[src/rtl/mc_seq_ctrl_if.sv]
// mc_seq_ctrl_if: signal bundle between the multi-cycle sequencer and its
// surroundings (instruction decoder, datapath, instruction/data memories).
//
// slave  modport: the sequencer itself.
// master modport: the environment driving run/decode/acks and consuming controls.
//
// Signals:
//   run, dec_*, br_taken   decoder/datapath status into the sequencer
//   imem_ack, dmem_ack     memory completion handshakes
//   imem_req, dmem_req,    memory requests (dmem_we qualifies dmem_req)
//   dmem_we
//   ir_we, pc_we, pc_src,  datapath write enables and PC mux select
//   rf_we
//   retire, bus_err,       status: completion pulse, sticky watchdog error,
//   state, cycle_cnt,      current state and free-running counters
//   instr_cnt
interface mc_seq_ctrl_if #(
    parameter int unsigned CNT_W = 32
);
    logic             run;
    logic             dec_regwrite;
    logic             dec_memread;
    logic             dec_memwrite;
    logic             dec_branch;
    logic             dec_jump;
    logic             br_taken;
    logic             imem_ack;
    logic             dmem_ack;

    logic             imem_req;
    logic             dmem_req;
    logic             dmem_we;
    logic             ir_we;
    logic             pc_we;
    logic [1:0]       pc_src;
    logic             rf_we;
    logic             retire;
    logic             bus_err;
    logic [2:0]       state;
    logic [CNT_W-1:0] cycle_cnt;
    logic [CNT_W-1:0] instr_cnt;

    modport slave (
        input  run, dec_regwrite, dec_memread, dec_memwrite, dec_branch, dec_jump,
               br_taken, imem_ack, dmem_ack,
        output imem_req, dmem_req, dmem_we, ir_we, pc_we, pc_src, rf_we, retire,
               bus_err, state, cycle_cnt, instr_cnt
    );

    modport master (
        output run, dec_regwrite, dec_memread, dec_memwrite, dec_branch, dec_jump,
               br_taken, imem_ack, dmem_ack,
        input  imem_req, dmem_req, dmem_we, ir_we, pc_we, pc_src, rf_we, retire,
               bus_err, state, cycle_cnt, instr_cnt
    );
endinterface

[src/rtl/mc_seq_ctrl.sv]
// mc_seq_ctrl: multi-cycle sequencer for the MIPS datapath.
//
// Steps each instruction through FETCH/DECODE/EXEC/MEM/WB using decode strobes
// from the combinational decoder on the latched IR, and drives the datapath
// write enables, PC source select and memory requests. Keeps a cycle counter,
// a retired-instruction counter and an optional wait-state watchdog.
//
// Ports:
//   clk   rising-edge clock
//   rstn  asynchronous active-low reset; all outputs read 0 while asserted
//   bus   mc_seq_ctrl_if.slave: decode/ack inputs, control/status outputs
//
// Parameters:
//   CNT_W       width of cycle_cnt / instr_cnt
//   WAIT_LIMIT  consecutive un-acked wait cycles before bus_err (0 = no watchdog)
module mc_seq_ctrl #(
    parameter int unsigned CNT_W      = 32,
    parameter int unsigned WAIT_LIMIT = 0
) (
    input  logic          clk,
    input  logic          rstn,
    mc_seq_ctrl_if.slave  bus
);

    typedef enum logic [2:0] {
        StFetch  = 3'd0,
        StDecode = 3'd1,
        StExec   = 3'd2,
        StMem    = 3'd3,
        StWb     = 3'd4,
        StErr    = 3'd7
    } state_e;

    // Wait counter only needs to reach WAIT_LIMIT-1; the trip happens on that cycle.
    localparam int unsigned WdW = (WAIT_LIMIT > 1) ? $clog2(WAIT_LIMIT) : 1;
    localparam logic [WdW-1:0] WdLast = WdW'((WAIT_LIMIT > 0) ? WAIT_LIMIT - 1 : 0);
    localparam logic WdEn = (WAIT_LIMIT > 0);

    state_e           state_q, state_d;
    logic [WdW-1:0]   wait_q, wait_d;
    logic             bus_err_q, bus_err_d;
    logic [CNT_W-1:0] cycle_cnt_q, instr_cnt_q;

    logic             waiting, ack_now, wd_trip;

    logic             imem_req_c, dmem_req_c, dmem_we_c, ir_we_c, pc_we_c, rf_we_c;
    logic             retire_c;
    logic [1:0]       pc_src_c;

    // ------------------------------------------------------------------
    // Watchdog: counts consecutive cycles with an outstanding, un-acked request.
    // ------------------------------------------------------------------
    always_comb begin
        waiting = ((state_q == StFetch) && bus.run) || (state_q == StMem);
        ack_now = (state_q == StFetch) ? bus.imem_ack : bus.dmem_ack;
        // An ack on the limit cycle wins over the error.
        wd_trip = WdEn && waiting && !ack_now && (wait_q == WdLast);
        if (WdEn && waiting && !ack_now && !wd_trip) begin
            wait_d = wait_q + WdW'(1);
        end else begin
            wait_d = '0;
        end
        bus_err_d = bus_err_q | wd_trip;
    end

    // ------------------------------------------------------------------
    // State register
    // ------------------------------------------------------------------
    always_ff @(posedge clk or negedge rstn) begin
        if (!rstn) begin
            state_q   <= StFetch;
            wait_q    <= '0;
            bus_err_q <= 1'b0;
        end else begin
            state_q   <= state_d;
            wait_q    <= wait_d;
            bus_err_q <= bus_err_d;
        end
    end

    // ------------------------------------------------------------------
    // Next-state logic
    // ------------------------------------------------------------------
    always_comb begin
        state_d = state_q;
        case (state_q)
            StFetch: begin
                if (bus.run && bus.imem_ack) begin
                    state_d = StDecode;
                end else if (wd_trip) begin
                    state_d = StErr;
                end
            end
            StDecode: begin
                state_d = bus.dec_jump ? StFetch : StExec;
            end
            StExec: begin
                if (bus.dec_branch) begin
                    state_d = StFetch;
                end else if (bus.dec_memread || bus.dec_memwrite) begin
                    state_d = StMem;
                end else if (bus.dec_regwrite) begin
                    state_d = StWb;
                end else begin
                    state_d = StFetch;
                end
            end
            StMem: begin
                if (bus.dmem_ack) begin
                    state_d = bus.dec_memread ? StWb : StFetch;
                end else if (wd_trip) begin
                    state_d = StErr;
                end
            end
            StWb:    state_d = StFetch;
            StErr:   state_d = StErr;
            default: state_d = StFetch;
        endcase
    end

    // ------------------------------------------------------------------
    // Output decode (Mealy: state plus current inputs, no added latency)
    // ------------------------------------------------------------------
    always_comb begin
        imem_req_c = 1'b0;
        dmem_req_c = 1'b0;
        dmem_we_c  = 1'b0;
        ir_we_c    = 1'b0;
        pc_we_c    = 1'b0;
        pc_src_c   = 2'b00;
        rf_we_c    = 1'b0;
        retire_c   = 1'b0;
        case (state_q)
            StFetch: begin
                imem_req_c = bus.run;
                if (bus.run && bus.imem_ack) begin
                    ir_we_c = 1'b1;
                    pc_we_c = 1'b1;
                end
            end
            StDecode: begin
                if (bus.dec_jump) begin
                    pc_we_c  = 1'b1;
                    pc_src_c = 2'b10;
                    retire_c = 1'b1;
                end
            end
            StExec: begin
                if (bus.dec_branch) begin
                    // Branch target is selected even when not taken; pc_we gates it.
                    pc_we_c  = bus.br_taken;
                    pc_src_c = 2'b01;
                    retire_c = 1'b1;
                end else if (!(bus.dec_memread || bus.dec_memwrite) && !bus.dec_regwrite) begin
                    retire_c = 1'b1;
                end
            end
            StMem: begin
                dmem_req_c = 1'b1;
                dmem_we_c  = bus.dec_memwrite;
                if (bus.dmem_ack && !bus.dec_memread) begin
                    retire_c = 1'b1;
                end
            end
            StWb: begin
                rf_we_c  = 1'b1;
                retire_c = 1'b1;
            end
            default: ;
        endcase
    end

    // Outputs forced low while reset is held, since some depend on live inputs.
    assign bus.imem_req  = rstn & imem_req_c;
    assign bus.dmem_req  = rstn & dmem_req_c;
    assign bus.dmem_we   = rstn & dmem_we_c;
    assign bus.ir_we     = rstn & ir_we_c;
    assign bus.pc_we     = rstn & pc_we_c;
    assign bus.pc_src    = rstn ? pc_src_c : 2'b00;
    assign bus.rf_we     = rstn & rf_we_c;
    assign bus.retire    = rstn & retire_c;
    assign bus.bus_err   = bus_err_q;
    assign bus.state     = state_q;
    assign bus.cycle_cnt = cycle_cnt_q;
    assign bus.instr_cnt = instr_cnt_q;

    // ------------------------------------------------------------------
    // Counters (both wrap naturally)
    // ------------------------------------------------------------------
    always_ff @(posedge clk or negedge rstn) begin
        if (!rstn) begin
            cycle_cnt_q <= '0;
            instr_cnt_q <= '0;
        end else begin
            if (state_q != StErr) begin
                cycle_cnt_q <= cycle_cnt_q + CNT_W'(1);
            end
            if (retire_c) begin
                instr_cnt_q <= instr_cnt_q + CNT_W'(1);
            end
        end
    end

endmodule
[src/flat_wrapper.sv]
// flat-port wrapper written by rule: the top's interface ports become plain ports
module mc_seq_ctrl_flat 
#(
    parameter int unsigned CNT_W      = 32,
    parameter int unsigned WAIT_LIMIT = 0
)
  (clk, rstn, bus_run, bus_dec_regwrite, bus_dec_memread, bus_dec_memwrite, bus_dec_branch, bus_dec_jump, bus_br_taken, bus_imem_ack, bus_dmem_ack, bus_imem_req, bus_dmem_req, bus_dmem_we, bus_ir_we, bus_pc_we, bus_pc_src, bus_rf_we, bus_retire, bus_bus_err, bus_state, bus_cycle_cnt, bus_instr_cnt);
  mc_seq_ctrl_if #(.CNT_W(CNT_W)) bus_i ();
  input  logic clk;
  input  logic rstn;
  input wire logic [$bits(bus_i.run)-1:0] bus_run;
  input wire logic [$bits(bus_i.dec_regwrite)-1:0] bus_dec_regwrite;
  input wire logic [$bits(bus_i.dec_memread)-1:0] bus_dec_memread;
  input wire logic [$bits(bus_i.dec_memwrite)-1:0] bus_dec_memwrite;
  input wire logic [$bits(bus_i.dec_branch)-1:0] bus_dec_branch;
  input wire logic [$bits(bus_i.dec_jump)-1:0] bus_dec_jump;
  input wire logic [$bits(bus_i.br_taken)-1:0] bus_br_taken;
  input wire logic [$bits(bus_i.imem_ack)-1:0] bus_imem_ack;
  input wire logic [$bits(bus_i.dmem_ack)-1:0] bus_dmem_ack;
  output wire logic [$bits(bus_i.imem_req)-1:0] bus_imem_req;
  output wire logic [$bits(bus_i.dmem_req)-1:0] bus_dmem_req;
  output wire logic [$bits(bus_i.dmem_we)-1:0] bus_dmem_we;
  output wire logic [$bits(bus_i.ir_we)-1:0] bus_ir_we;
  output wire logic [$bits(bus_i.pc_we)-1:0] bus_pc_we;
  output wire logic [$bits(bus_i.pc_src)-1:0] bus_pc_src;
  output wire logic [$bits(bus_i.rf_we)-1:0] bus_rf_we;
  output wire logic [$bits(bus_i.retire)-1:0] bus_retire;
  output wire logic [$bits(bus_i.bus_err)-1:0] bus_bus_err;
  output wire logic [$bits(bus_i.state)-1:0] bus_state;
  output wire logic [$bits(bus_i.cycle_cnt)-1:0] bus_cycle_cnt;
  output wire logic [$bits(bus_i.instr_cnt)-1:0] bus_instr_cnt;
  assign bus_i.run = bus_run;
  assign bus_i.dec_regwrite = bus_dec_regwrite;
  assign bus_i.dec_memread = bus_dec_memread;
  assign bus_i.dec_memwrite = bus_dec_memwrite;
  assign bus_i.dec_branch = bus_dec_branch;
  assign bus_i.dec_jump = bus_dec_jump;
  assign bus_i.br_taken = bus_br_taken;
  assign bus_i.imem_ack = bus_imem_ack;
  assign bus_i.dmem_ack = bus_dmem_ack;
  assign bus_imem_req = bus_i.imem_req;
  assign bus_dmem_req = bus_i.dmem_req;
  assign bus_dmem_we = bus_i.dmem_we;
  assign bus_ir_we = bus_i.ir_we;
  assign bus_pc_we = bus_i.pc_we;
  assign bus_pc_src = bus_i.pc_src;
  assign bus_rf_we = bus_i.rf_we;
  assign bus_retire = bus_i.retire;
  assign bus_bus_err = bus_i.bus_err;
  assign bus_state = bus_i.state;
  assign bus_cycle_cnt = bus_i.cycle_cnt;
  assign bus_instr_cnt = bus_i.instr_cnt;
  mc_seq_ctrl #(.CNT_W(CNT_W), .WAIT_LIMIT(WAIT_LIMIT)) u_core (.clk(clk), .rstn(rstn), .bus(bus_i));
endmodule
[config.mk]
export PLATFORM = asap7
export DESIGN_NAME = mc_seq_ctrl_flat
export DESIGN_NICKNAME = d
export VERILOG_FILES = /design/src/rtl/mc_seq_ctrl_if.sv /design/src/rtl/mc_seq_ctrl.sv /design/src/flat_wrapper.sv
export SDC_FILE = /design/constraint.sdc
export NUM_CORES = 1
export LEC_CHECK = 0
export ABC_AREA = 1
export BUFFER_PORTS_ARGS = -buffer_cell BUFx3_ASAP7_75t_R
export CORE_ASPECT_RATIO = 1.4
export CORE_MARGIN = 0.75
export CORE_UTILIZATION = 50
export CORNER = WC
export CTS_CLUSTER_DIAMETER = 25
export DETAILED_ROUTE_END_ITERATION = 10
export GPL_TIMING_DRIVEN = 0
export PLACE_DENSITY_LB_ADDON = 0.25
export SYNTH_ARGS = -nofsm -noshare
export SYNTH_HDL_FRONTEND = slang
export SYNTH_SLANG_ARGS = --single-unit
[constraint.sdc]
# times in ps, capacitances in fF
create_clock -name clk -period 550 [get_ports clk]
set_clock_uncertainty 20 [all_clocks]
set_input_delay 55 -clock clk [delete_from_list [all_inputs] [get_ports clk]]
set_output_delay 55 -clock clk [all_outputs]
set_load 1 [all_outputs]
==> metrics, run 1 <==
fin. max-slew vios 0; Row Count 51; DRC 0; clock share of power 0.219; Max-slew headroom 0.617; Synth area leaders DFFASRHQNx1 37%, NOR2x1 12%, NAND2x1 9.9%; Simple-Gate Fraction of Synth Area 0.398; worst hold path class in2async; max cap viols 0; DP HPWL 1.09 mm; Ys Warns 1; Die X 11.4 um; startpoint types flop; crit end category output port; switching share of total power 0.408; DR pass1 iterations 3; adder and majority cell fraction of the synthesized area 0; final WL 1.34 mm; Compound-Gate Fraction of Synth Area 0.0589; largest family of logic cells by synthesized area simple AND/OR/NAND/NOR gates; Async SR Flop Fraction 1.00; Syn-to-layout area delta 25.7%; post-synthesis xor/xnor area fraction 0.0976; sw power 0.167 mW; status finished clean; routability congestion estimate 0.531; NumNets Final 727; first-pass GRT wire length 2.22 mm; Routed M2 length 426 um; Post-synth top cells 94 x NOR2x1, 91 x INVx1, 78 x NAND2x1, 67 x DFFASRHQNx1, 42 x XOR2x2; flop and latch count out of synthesis 67; post-synthesis cell type count 28; CP max-delay cell DFFASRHQNx1; CTS Buf Count 9; Top Metal Used M5; clock root buffer BUFx4; total negative slack 0 ps; largest net degree at the start of global routing 30; slowest cell delay on critical path 116 ps; top cell type's share of synthesized area 0.368; Int Pwr 0.242 mW; crit path buf inv count 5; DR iter-0 viols 43; GRT Util Overall 0.0961; Post-Syn Area per Cell 0.130 um^2; Design Power 0.410 mW; Antenna Cells 0; main flop type after synthesis DFFASRHQNx1; Comb pwr share 0.475; GRT overflow 0; worst-margin pin slew 123 ps; maximum vdd drop 1.85 mV; Initial Util 0.507; CP top delay family buffers and inverters; kind of critical path reg2out; Pleak 995 nW; sequential power share 0.306; Max Buffers Root-to-Sink 2; die area 176 um^2; Period minus WS final 525 ps; top fanout value on the critical path 6; CTS tree done; M4 Wirelength 74 um; Ports 88; vias per cell 5.70; RSZ-0062 raised after global routing false; worst-skew pair later-pin latency 92 ps; Worst EP arrival 450 ps; CTS clk-pin slew, worst paths 33 ps; Yosys top cell by area DFFASRHQNx1; synthesized area 69.0 um^2; clk sinks 67; maximum clock rate 1900 MHz; endpoints failing setup 0; Power Density 4730 nW/um^2; CP cell instances BUFx3, INVx6, AND3x1, AOI21x1, INVx2, NOR2x2, BUFx6f, NOR2x1, BUFx3; Die Y 15.4 um; WL M3 792 um; most used cell, CP BUFx3; final hold viol count 0; via count 4,688; IO Port Bufs 86; wire per inst 1.63 um; top-count cell post-synth NOR2x1; CP required 475 ps; Cells after Synth 529; fin crit share 0.955; number of global-route vias before repair 4,807; Core ar. 136 um^2; worst hold slack 4.32 ps; Clock H-tree levels 3; Routed Antenna Nets 0; Seq/Total Area, Yosys 0.368; proportion of layout cells with a drive suffix above 1 0.327
sequential cells by signal, indices dropped and copies added, names as in the netlist:
register / cells
u_core.bus.cycle_cnt: 32
u_core.bus.instr_cnt: 32
u_core.bus.state: 3
path summary, 6_finish.rpt:
check	cells after the start	slack (ps)	from	endpoint
max in group asynchronous	5	426	rstn	u_core.bus.cycle_cnt[15]
setup reg to reg	7	36	u_core.bus.state[2]	u_core.bus.cycle_cnt[19]
hold reg to reg	1	74	u_core.bus.cycle_cnt[5]	u_core.bus.cycle_cnt[5]
hold / removal	4	4	rstn	u_core.bus.instr_cnt[23]
min in group clk	4	10	bus_imem_ack	u_core.bus.state[2]
setup / recovery	9	25	u_core.bus.state[2]	bus_retire
layer usage:
layer | GRT usage | vias to the layer above
M1 | - | 1885
M2 | 0.175 | 2533
M3 | 0.234 | 207
M4 | 0.0210 | 63
M5 | 0.0311 | 0
M6 | 0 | 0
M7 | 0 | -
tightest hold or removal path, stage by stage:
cell	delay [ps]
BUFx2	19
BUFx2	23
BUFx3	26
BUFx16f	33
area by class of cell:
type | count | area [um^2]
Buffer | 7 | 0.627
Clock buffer | 14 | 1.81
Clock inverter | 2 | 0.146
Fill cell | 801 | 49.3
Inverter | 100 | 4.62
Multi-Input combinational cell | 353 | 38.3
Sequential cell | 67 | 25.4
Tap cell | 102 | 2.97
Tie cell | 68 | 2.97
Timing Repair Buffer | 110 | 9.87
cell usage in the layout, fill, tap and decap left out, drive strengths merged:
cell type / synthesis / routed
BUF: 7 / 131
INV: 100 / 102
NOR2: 100 / 100
NAND2: 89 / 89
DFFASRHQN: 67 / 67
TIEHI: 1 / 67
XOR2: 42 / 42
AND2: 28 / 28
NAND3: 26 / 26
AND3: 22 / 22
OAI21: 15 / 15
AOI21: 10 / 10
NOR3: 7 / 7
OA21: 5 / 5
AO21: 4 / 4
OR3: 2 / 2
AO221: 1 / 1
OR4: 1 / 1
OA22: 1 / 1
TIELO: 1 / 1
power groups by stage:
stage                     registers (mW)  clock network [mW]  logic (mW)
after floorplan                    0.128                   0       0.130
after global placement             0.130                   0       0.176
after detailed placement           0.130                   0       0.179
after CTS                          0.126              0.0910       0.189
after global routing               0.127              0.0946       0.206
final                              0.126              0.0898       0.195
cells by family (layout without fill, tap and decap cells):
| kind of cell | Yosys count | count (layout) |
|---|---|---|
| buffers and inverters | 107 | 233 |
| other | 2 | 68 |
| and+or+nand+nor | 275 | 275 |
| AOI/OAI and AO/OA | 36 | 36 |
| xor gates and xnor gates | 42 | 42 |
| DFF | 67 | 67 |
stage by stage:
step,utilization,area (um^2),setup slack (ps),instances
after global routing,0.638,86.8,3.46,823
after floorplan,-,71.9,87.9,595
after global placement,0.605,82.4,25.8,783
final,0.638,86.8,24.8,823
after CTS,0.633,86.1,3.95,815
after detailed placement,0.610,83.0,29.0,785
what timing repair did:
| item | 4_1_cts | 5_1_grt |
|---|---|---|
| setup buffers | 5 | 8 |
| setup endpoints to repair | 1 | 1 |
| hold buffers | 9 | 0 |
| endpoints found under the hold margin | 21 | 0 |
| pin swaps | 1 | 2 |
| gates resized for setup | 0 | 1 |
(Power assumes the default switching activity.)
==> run 2: changes to the inputs <==
--- a/config.mk
+++ b/config.mk
@@ -9,7 +9,7 @@
 export BUFFER_PORTS_ARGS = -buffer_cell BUFx3_ASAP7_75t_R
 export CORE_ASPECT_RATIO = 1.4
 export CORE_MARGIN = 0.75
-export CORE_UTILIZATION = 50
+export CORE_UTILIZATION = 40
 export CORNER = WC
 export CTS_CLUSTER_DIAMETER = 25
 export DETAILED_ROUTE_END_ITERATION = 10
==> run 2 against run 1 <==
  * Clock power down 9.0%
  * Clock-buffer cell count down 3
  * Maximum frequency is 1.1% lower
  * Combinational power about the same
  * Sequential power about the same
  * Via count fell by 0.81%
  * Critical endpoint unchanged
==> metrics, run 2 (synthesized netlist as in run 1, its figures left out) <==
Die X 12.6 um (+10%); Worst EP arrival 456 ps (+6 ps); crit end category output port; worst hold path endpoint u_core.bus.state[2]; clk sinks 67 (unchanged); status finished clean; r2r endpoint u_core.bus.instr_cnt[15]; Ports 88 (unchanged); worst-skew pair later-pin latency 93 ps (about the same); Comb pwr share 0.487 (+0.012); wire per inst 1.65 um (+1.7%); switching share of total power 0.423 (+0.0150); slowest cell delay on critical path 115 ps (about the same); final hold viol count 0 (unchanged); CTS Buf Count 9 (unchanged); Power Density 4630 nW/um^2 (-2.1%); DR iter-0 viols 58 (+35%); NumNets Final 725 (-0.28%); vias per cell 5.58 (-2.0%); via count 4,650 (-0.81%); fin cells 833 (+1.2%); clock root buffer BUFx4; proportion of layout cells with a drive suffix above 1 0.325 (-0.00187); fin. max-slew vios 0 (unchanged); final WL 1.38 mm (+2.9%); Period minus WS final 531 ps (+5.97 ps); WL M3 795 um (+0.38%); Design Power 0.403 mW (-1.9%); CTS tree done; Pleak 995 nW (about the same); startpoint types flop; GRT overflow 0 (unchanged); DRC 0 (unchanged); worst r2r path cells 9 (+2); routability congestion estimate 0.526 (-0.87%); maximum clock rate 1880 MHz (-1.1%); WHS Path Cells 4; Antenna Cells 0 (unchanged); placed insts 797 (+1.5%); Int Pwr 0.232 mW (-4.4%); Top Metal Used M5; sequential power share 0.310 (+0.004); CP cell instances BUFx6f, INVx6, AND3x1, AOI21x1, INVx2, NOR2x2, BUFx12f, NOR2x1, BUFx3; DR pass1 iterations 4 (+1); fin crit share 0.966 (+0.0109); worst slack, placed 23.4 ps (-5.68 ps); Routed Antenna Nets 0 (unchanged); worst-margin pin slew 109 ps (-13.9 ps); number of global-route vias before repair 4,868 (+1.3%); IO Port Bufs 86 (unchanged); largest net degree at the start of global routing 30 (unchanged); Die Y 17.0 um (+11%); endpoints failing setup 0 (unchanged); clock share of power 0.203 (-0.016); DP HPWL 1.11 mm (+1.4%); most frequent cells in the layout 93 x NOR2x1, 91 x INVx1, 89 x BUFx3; max cap viols 0 (unchanged); Row Count 57 (+12%); maximum vdd drop 2.59 mV (+40%); CTS clk-pin slew, worst paths 32 ps (about the same); Max-slew headroom 0.660 (+0.0434); CP max-delay cell DFFASRHQNx1; reg2reg setup slack 59 ps (+23 ps); Syn-to-layout area delta 26.0%; HP Start bus_imem_ack; Core ar. 170 um^2 (+25%); top fanout value on the critical path 10 (+4); CP required 475 ps (about the same); kind of critical path reg2out; Initial Util 0.405 (-0.102); worst hold path class in2reg; sw power 0.170 mW (+1.8%); first-pass GRT wire length 2.29 mm (+3.2%); commonest non-fill, non-tap cell in the layout NOR2x1; Crit Reg-Reg Startpoint u_core.bus.state[2]; GRT Util Overall 0.0825 (-0.0136); M4 Wirelength 86 um (+16%); Setup WS post-layout 18.9 ps (-5.97 ps); die area 215 um^2 (+22%); Routed M2 length 452 um (+6.1%); Clock H-tree levels 3 (unchanged); Max Buffers Root-to-Sink 2 (unchanged)
## run 2: cell count changes in the layout (fill, tap and decap cells not counted), sizes merged
cell / change
BUF: -5
INV: +3
## run 2: how the worst max path moves through the flow
stage / from / end / slack [ps]
6_report: u_core.bus.state[2] / bus_retire / 19
5_1_grt: u_core.bus.state[2] / bus_retire / -0.03
4_1_cts: u_core.bus.state[2] / bus_retire / 0.5
3_5_place_dp: u_core.bus.state[2] / bus_retire / 23
3_3_place_gp: u_core.bus.state[2] / bus_retire / 23
2_1_floorplan: u_core.bus.state[2] / u_core.bus.instr_cnt[26] / 88
## run 2: layout make-up
class,instances,area [um^2]
inverters,100,4.62
tie cells,68,2.97
clock buffers,11,1.33
clock inverters,5,0.408
fillers,936,83.4
repair buffers,108,9.84
plain buffers,7,0.744
flip-flops and latches,67,25.4
multi-input cells,353,38.3
well taps,114,3.32
## run 2: worst max-delay path: cells and delay by family (launching register included)
kind | cells | cell delay (ps)
DFF | 1 | 115
buffers and inverters | 5 | 140
AOI/OAI and AO/OA | 1 | 24
and+or+nand+nor | 3 | 82
## run 2: layer usage
metal / track usage / vias up
M7: 0 / -
M6: 0 / 0
M5: 0.0243 / 0
M4: 0.0236 / 60
M3: 0.197 / 185
M2: 0.152 / 2524
M1: - / 1881
## run 2: power groups by stage
stage | Combinational (mW) | Sequential, mW | Clock, mW
finish | 0.196 | 0.125 | 0.0817
global route | 0.207 | 0.126 | 0.0878
CTS | 0.189 | 0.126 | 0.0833
detailed placement | 0.179 | 0.130 | 0
global placement | 0.177 | 0.130 | 0
floorplan | 0.130 | 0.128 | 0
## run 2: repair_timing
item,in CTS,in global routing
setup buffers,3,8
cloned,0,0
hold buffers,8,1
pin swaps,1,4
resized for setup,0,2
setup endpoints to repair,1,1
endpoints found under the hold margin,16,2
## run 2: stage by stage
step                       util  instance area (um^2)  TNS, ps  hold slack (ps)
after floorplan               -                  71.9        0             6.75
after global placement    0.486                  82.7        0             71.7
after detailed placement  0.489                  83.4        0             53.4
after CTS                 0.505                  86.1        0             1.56
after global routing      0.510                  87.0  -0.0255             7.50
final                     0.510                  87.0        0             7.90
==> run 3: changes to the inputs <==
--- a/config.mk
+++ b/config.mk
@@ -9,11 +9,12 @@
 export BUFFER_PORTS_ARGS = -buffer_cell BUFx3_ASAP7_75t_R
 export CORE_ASPECT_RATIO = 1.4
 export CORE_MARGIN = 0.75
-export CORE_UTILIZATION = 40
+export CORE_UTILIZATION = 45
 export CORNER = WC
 export CTS_CLUSTER_DIAMETER = 25
 export DETAILED_ROUTE_END_ITERATION = 10
 export GPL_TIMING_DRIVEN = 0
+export MAX_ROUTING_LAYER = M5
 export PLACE_DENSITY_LB_ADDON = 0.25
 export SYNTH_ARGS = -nofsm -noshare
 export SYNTH_HDL_FRONTEND = slang
==> run 3 against run 2 <==
  * Power increased by 2.3%
  * Die area down 10%
  * Non-clock buffer count increased by 1
  * Global-route usage rose by 3.6 points
  * Clock power grew 9.2%
  * Cell area unchanged
  * Utilization grew 6.2 points
  * Worst hold slack improved by 0.13 ps
  * Worst setup slack gained 7.8 ps
  * Largest cell class unchanged
  * Largest power group unchanged
==> metrics, run 3 (synthesized netlist as in run 1, its figures left out) <==
status finished clean; sequential power share 0.304 (-0.006); CTS Buf Count 9 (unchanged); proportion of layout cells with a drive suffix above 1 0.328 (+0.00233); Antenna Cells 0 (unchanged); crit path buf inv count 5 (unchanged); most frequent cells in the layout 93 x NOR2x1, 91 x INVx1, 91 x BUFx3; WHS Path Cells 4 (unchanged); kind of critical path reg2out; most used cell, CP BUFx3; Max-slew headroom 0.653 (-0.00768); M4 Wirelength 72 um (-16%); HP Start bus_imem_ack; DR pass1 iterations 4 (unchanged); CP cell instances BUFx3, INVx6, AND3x2, AOI21x1, INVx2, NOR2x2, BUFx12f, NOR2x1, BUFx3; worst-margin pin slew 111 ps (+2.46 ps); Top Metal Used M5; maximum clock rate 1910 MHz (+1.5%); CTS tree done; fillers 831 (-11%); maximum vdd drop 1.94 mV (-25%); Crit Reg-Reg Startpoint u_core.bus.state[2]; top fanout value on the critical path 5 (-5); Worst path depth 9 (unchanged); CP top delay family buffers and inverters; endpoints failing setup 0 (unchanged); Routed Antenna Nets 0 (unchanged); startpoint types flop; clock root buffer BUFx4; wire per inst 1.65 um (-0.13%); DP HPWL 1.09 mm (-1.0%); Max Buffers Root-to-Sink 2 (unchanged); first-pass GRT wire length 2.21 mm (-3.5%); commonest non-fill, non-tap cell in the layout NOR2x1; RSZ-0062 raised after global routing false; largest net degree at the start of global routing 31 (+3.3%); clock share of power 0.217 (+0.014); clk sinks 67 (unchanged); DRC 0 (unchanged); Syn-to-layout area delta 26.0% (unchanged); WL M3 786 um (-1.1%); Ports 88 (unchanged); final hold viol count 0 (unchanged); sw power 0.169 mW (-0.71%); DR iter-0 viols 53 (-8.6%); Core ar. 152 um^2 (-11%); CP required 475 ps (about the same); IO Port Bufs 86 (unchanged); routability congestion estimate 0.586 (+11%); Power Density 4740 nW/um^2 (+2.3%); Pleak 998 nW (+0.23%); switching share of total power 0.410 (-0.0126); reg2reg setup slack 40 ps (-19 ps); die area 193 um^2 (-10%); final WL 1.37 mm (-0.73%); Routed M2 length 464 um (+2.7%); worst hold path endpoint u_core.bus.state[2]; r2r endpoint u_core.bus.cycle_cnt[19]; Worst EP arrival 448 ps (-8 ps); Die Y 16.2 um (-5.2%); Period minus WS final 523 ps (-7.83 ps); Row Count 54 (-5.3%); max cap viols 0 (unchanged); total negative slack 0 ps (unchanged); fin crit share 0.951 (-0.0142); placed insts 791 (-0.75%); vias per cell 5.65 (+1.3%); GRT Util Overall 0.118 (+0.0359); crit end category output port; worst r2r path cells 7 (-2); Comb pwr share 0.479 (-0.008); NumNets Final 726 (+0.14%); fin. max-slew vios 0 (unchanged); worst-skew pair later-pin latency 93 ps (about the same); via count 4,681 (+0.67%); Clock H-tree levels 3 (unchanged); Die X 12.0 um (-5.0%); Initial Util 0.454 (+0.0491); Int Pwr 0.242 mW (+4.6%); fin cells 828 (-0.60%); slowest cell delay on critical path 114 ps (about the same); number of global-route vias before repair 4,739 (-2.6%); GRT overflow 0 (unchanged); CP max-delay cell DFFASRHQNx1; CTS clk-pin slew, worst paths 32 ps (about the same); worst hold path class in2reg
run 3: cell types whose count changed in the layout (fill, tap and decap cells not counted), sizes merged:
cell  delta
BUF      +4
INV      -3
run 3: how the worst max path moves through the flow:
stage               slack, ps                start                  endpoint
floorplan                  88  u_core.bus.state[2]  u_core.bus.instr_cnt[26]
global placement           24  u_core.bus.state[2]                bus_retire
detailed placement         22  u_core.bus.state[2]                bus_retire
CTS                         3  u_core.bus.state[2]                bus_retire
global route                5  u_core.bus.state[2]                bus_retire
finish                     27  u_core.bus.state[2]                bus_retire
run 3: through the flow:
| step | total power, mW | cell area (um^2) | setup slack [ps] | util | hold WS [ps] |
|---|---|---|---|---|---|
| 2_1_floorplan | 0.258 | 71.9 | 87.9 | - | 6.75 |
| 3_3_place_gp | 0.306 | 82.6 | 24.5 | 0.543 | 71.5 |
| 3_5_place_dp | 0.309 | 83.2 | 22.1 | 0.548 | 51.4 |
| 4_1_cts | 0.405 | 86.1 | 3.20 | 0.567 | 0.960 |
| 5_1_grt | 0.429 | 87.0 | 5.32 | 0.572 | 4.16 |
| 6_report | 0.412 | 87.0 | 26.7 | 0.572 | 8.03 |
run 3: worst min-delay path: stages:
cell and delay, ps:
BUFx3 24, AOI21x1 20, AO21x1 28, NOR2x1 18
run 3: per-layer routing:
metal / global-route usage / vias up
M5: 0.0258 / 0
M6: - / 0
M7: - / -
M1: - / 1883
M2: 0.175 / 2556
M4: 0.0203 / 59
M3: 0.215 / 183
run 3: timing repair:
| item | CTS | global route |
|---|---|---|
| pin swaps | 1 | 2 |
| setup endpoints to repair | 1 | 1 |
| hold endpoints to repair | 15 | 3 |
| setup buffers | 4 | 8 |
| hold buffers | 8 | 1 |
| resized for setup | 0 | 3 |
| cloned | 0 | 0 |
run 3: cell type report:
cell class                      count  area [um^2]  share of cell area
Clock buffer                       14         1.78              0.0205
Multi-Input combinational cell    353         38.3               0.441
Timing Repair Buffer              109         9.80               0.113
Buffer                              7        0.744             0.00855
Sequential cell                    67         25.4               0.292
Tie cell                           68         2.97              0.0342
Tap cell                          108         3.15              0.0362
Inverter                          100         4.62              0.0531
Clock inverter                      2        0.160             0.00184
run 3: power by group through the flow:
stage	logic, mW	clock network (mW)	registers (mW)
final	0.197	0.0892	0.125
after global routing	0.207	0.0948	0.127
after CTS	0.189	0.0906	0.126
after detailed placement	0.179	0	0.130
after global placement	0.176	0	0.130
after floorplan	0.130	0	0.128
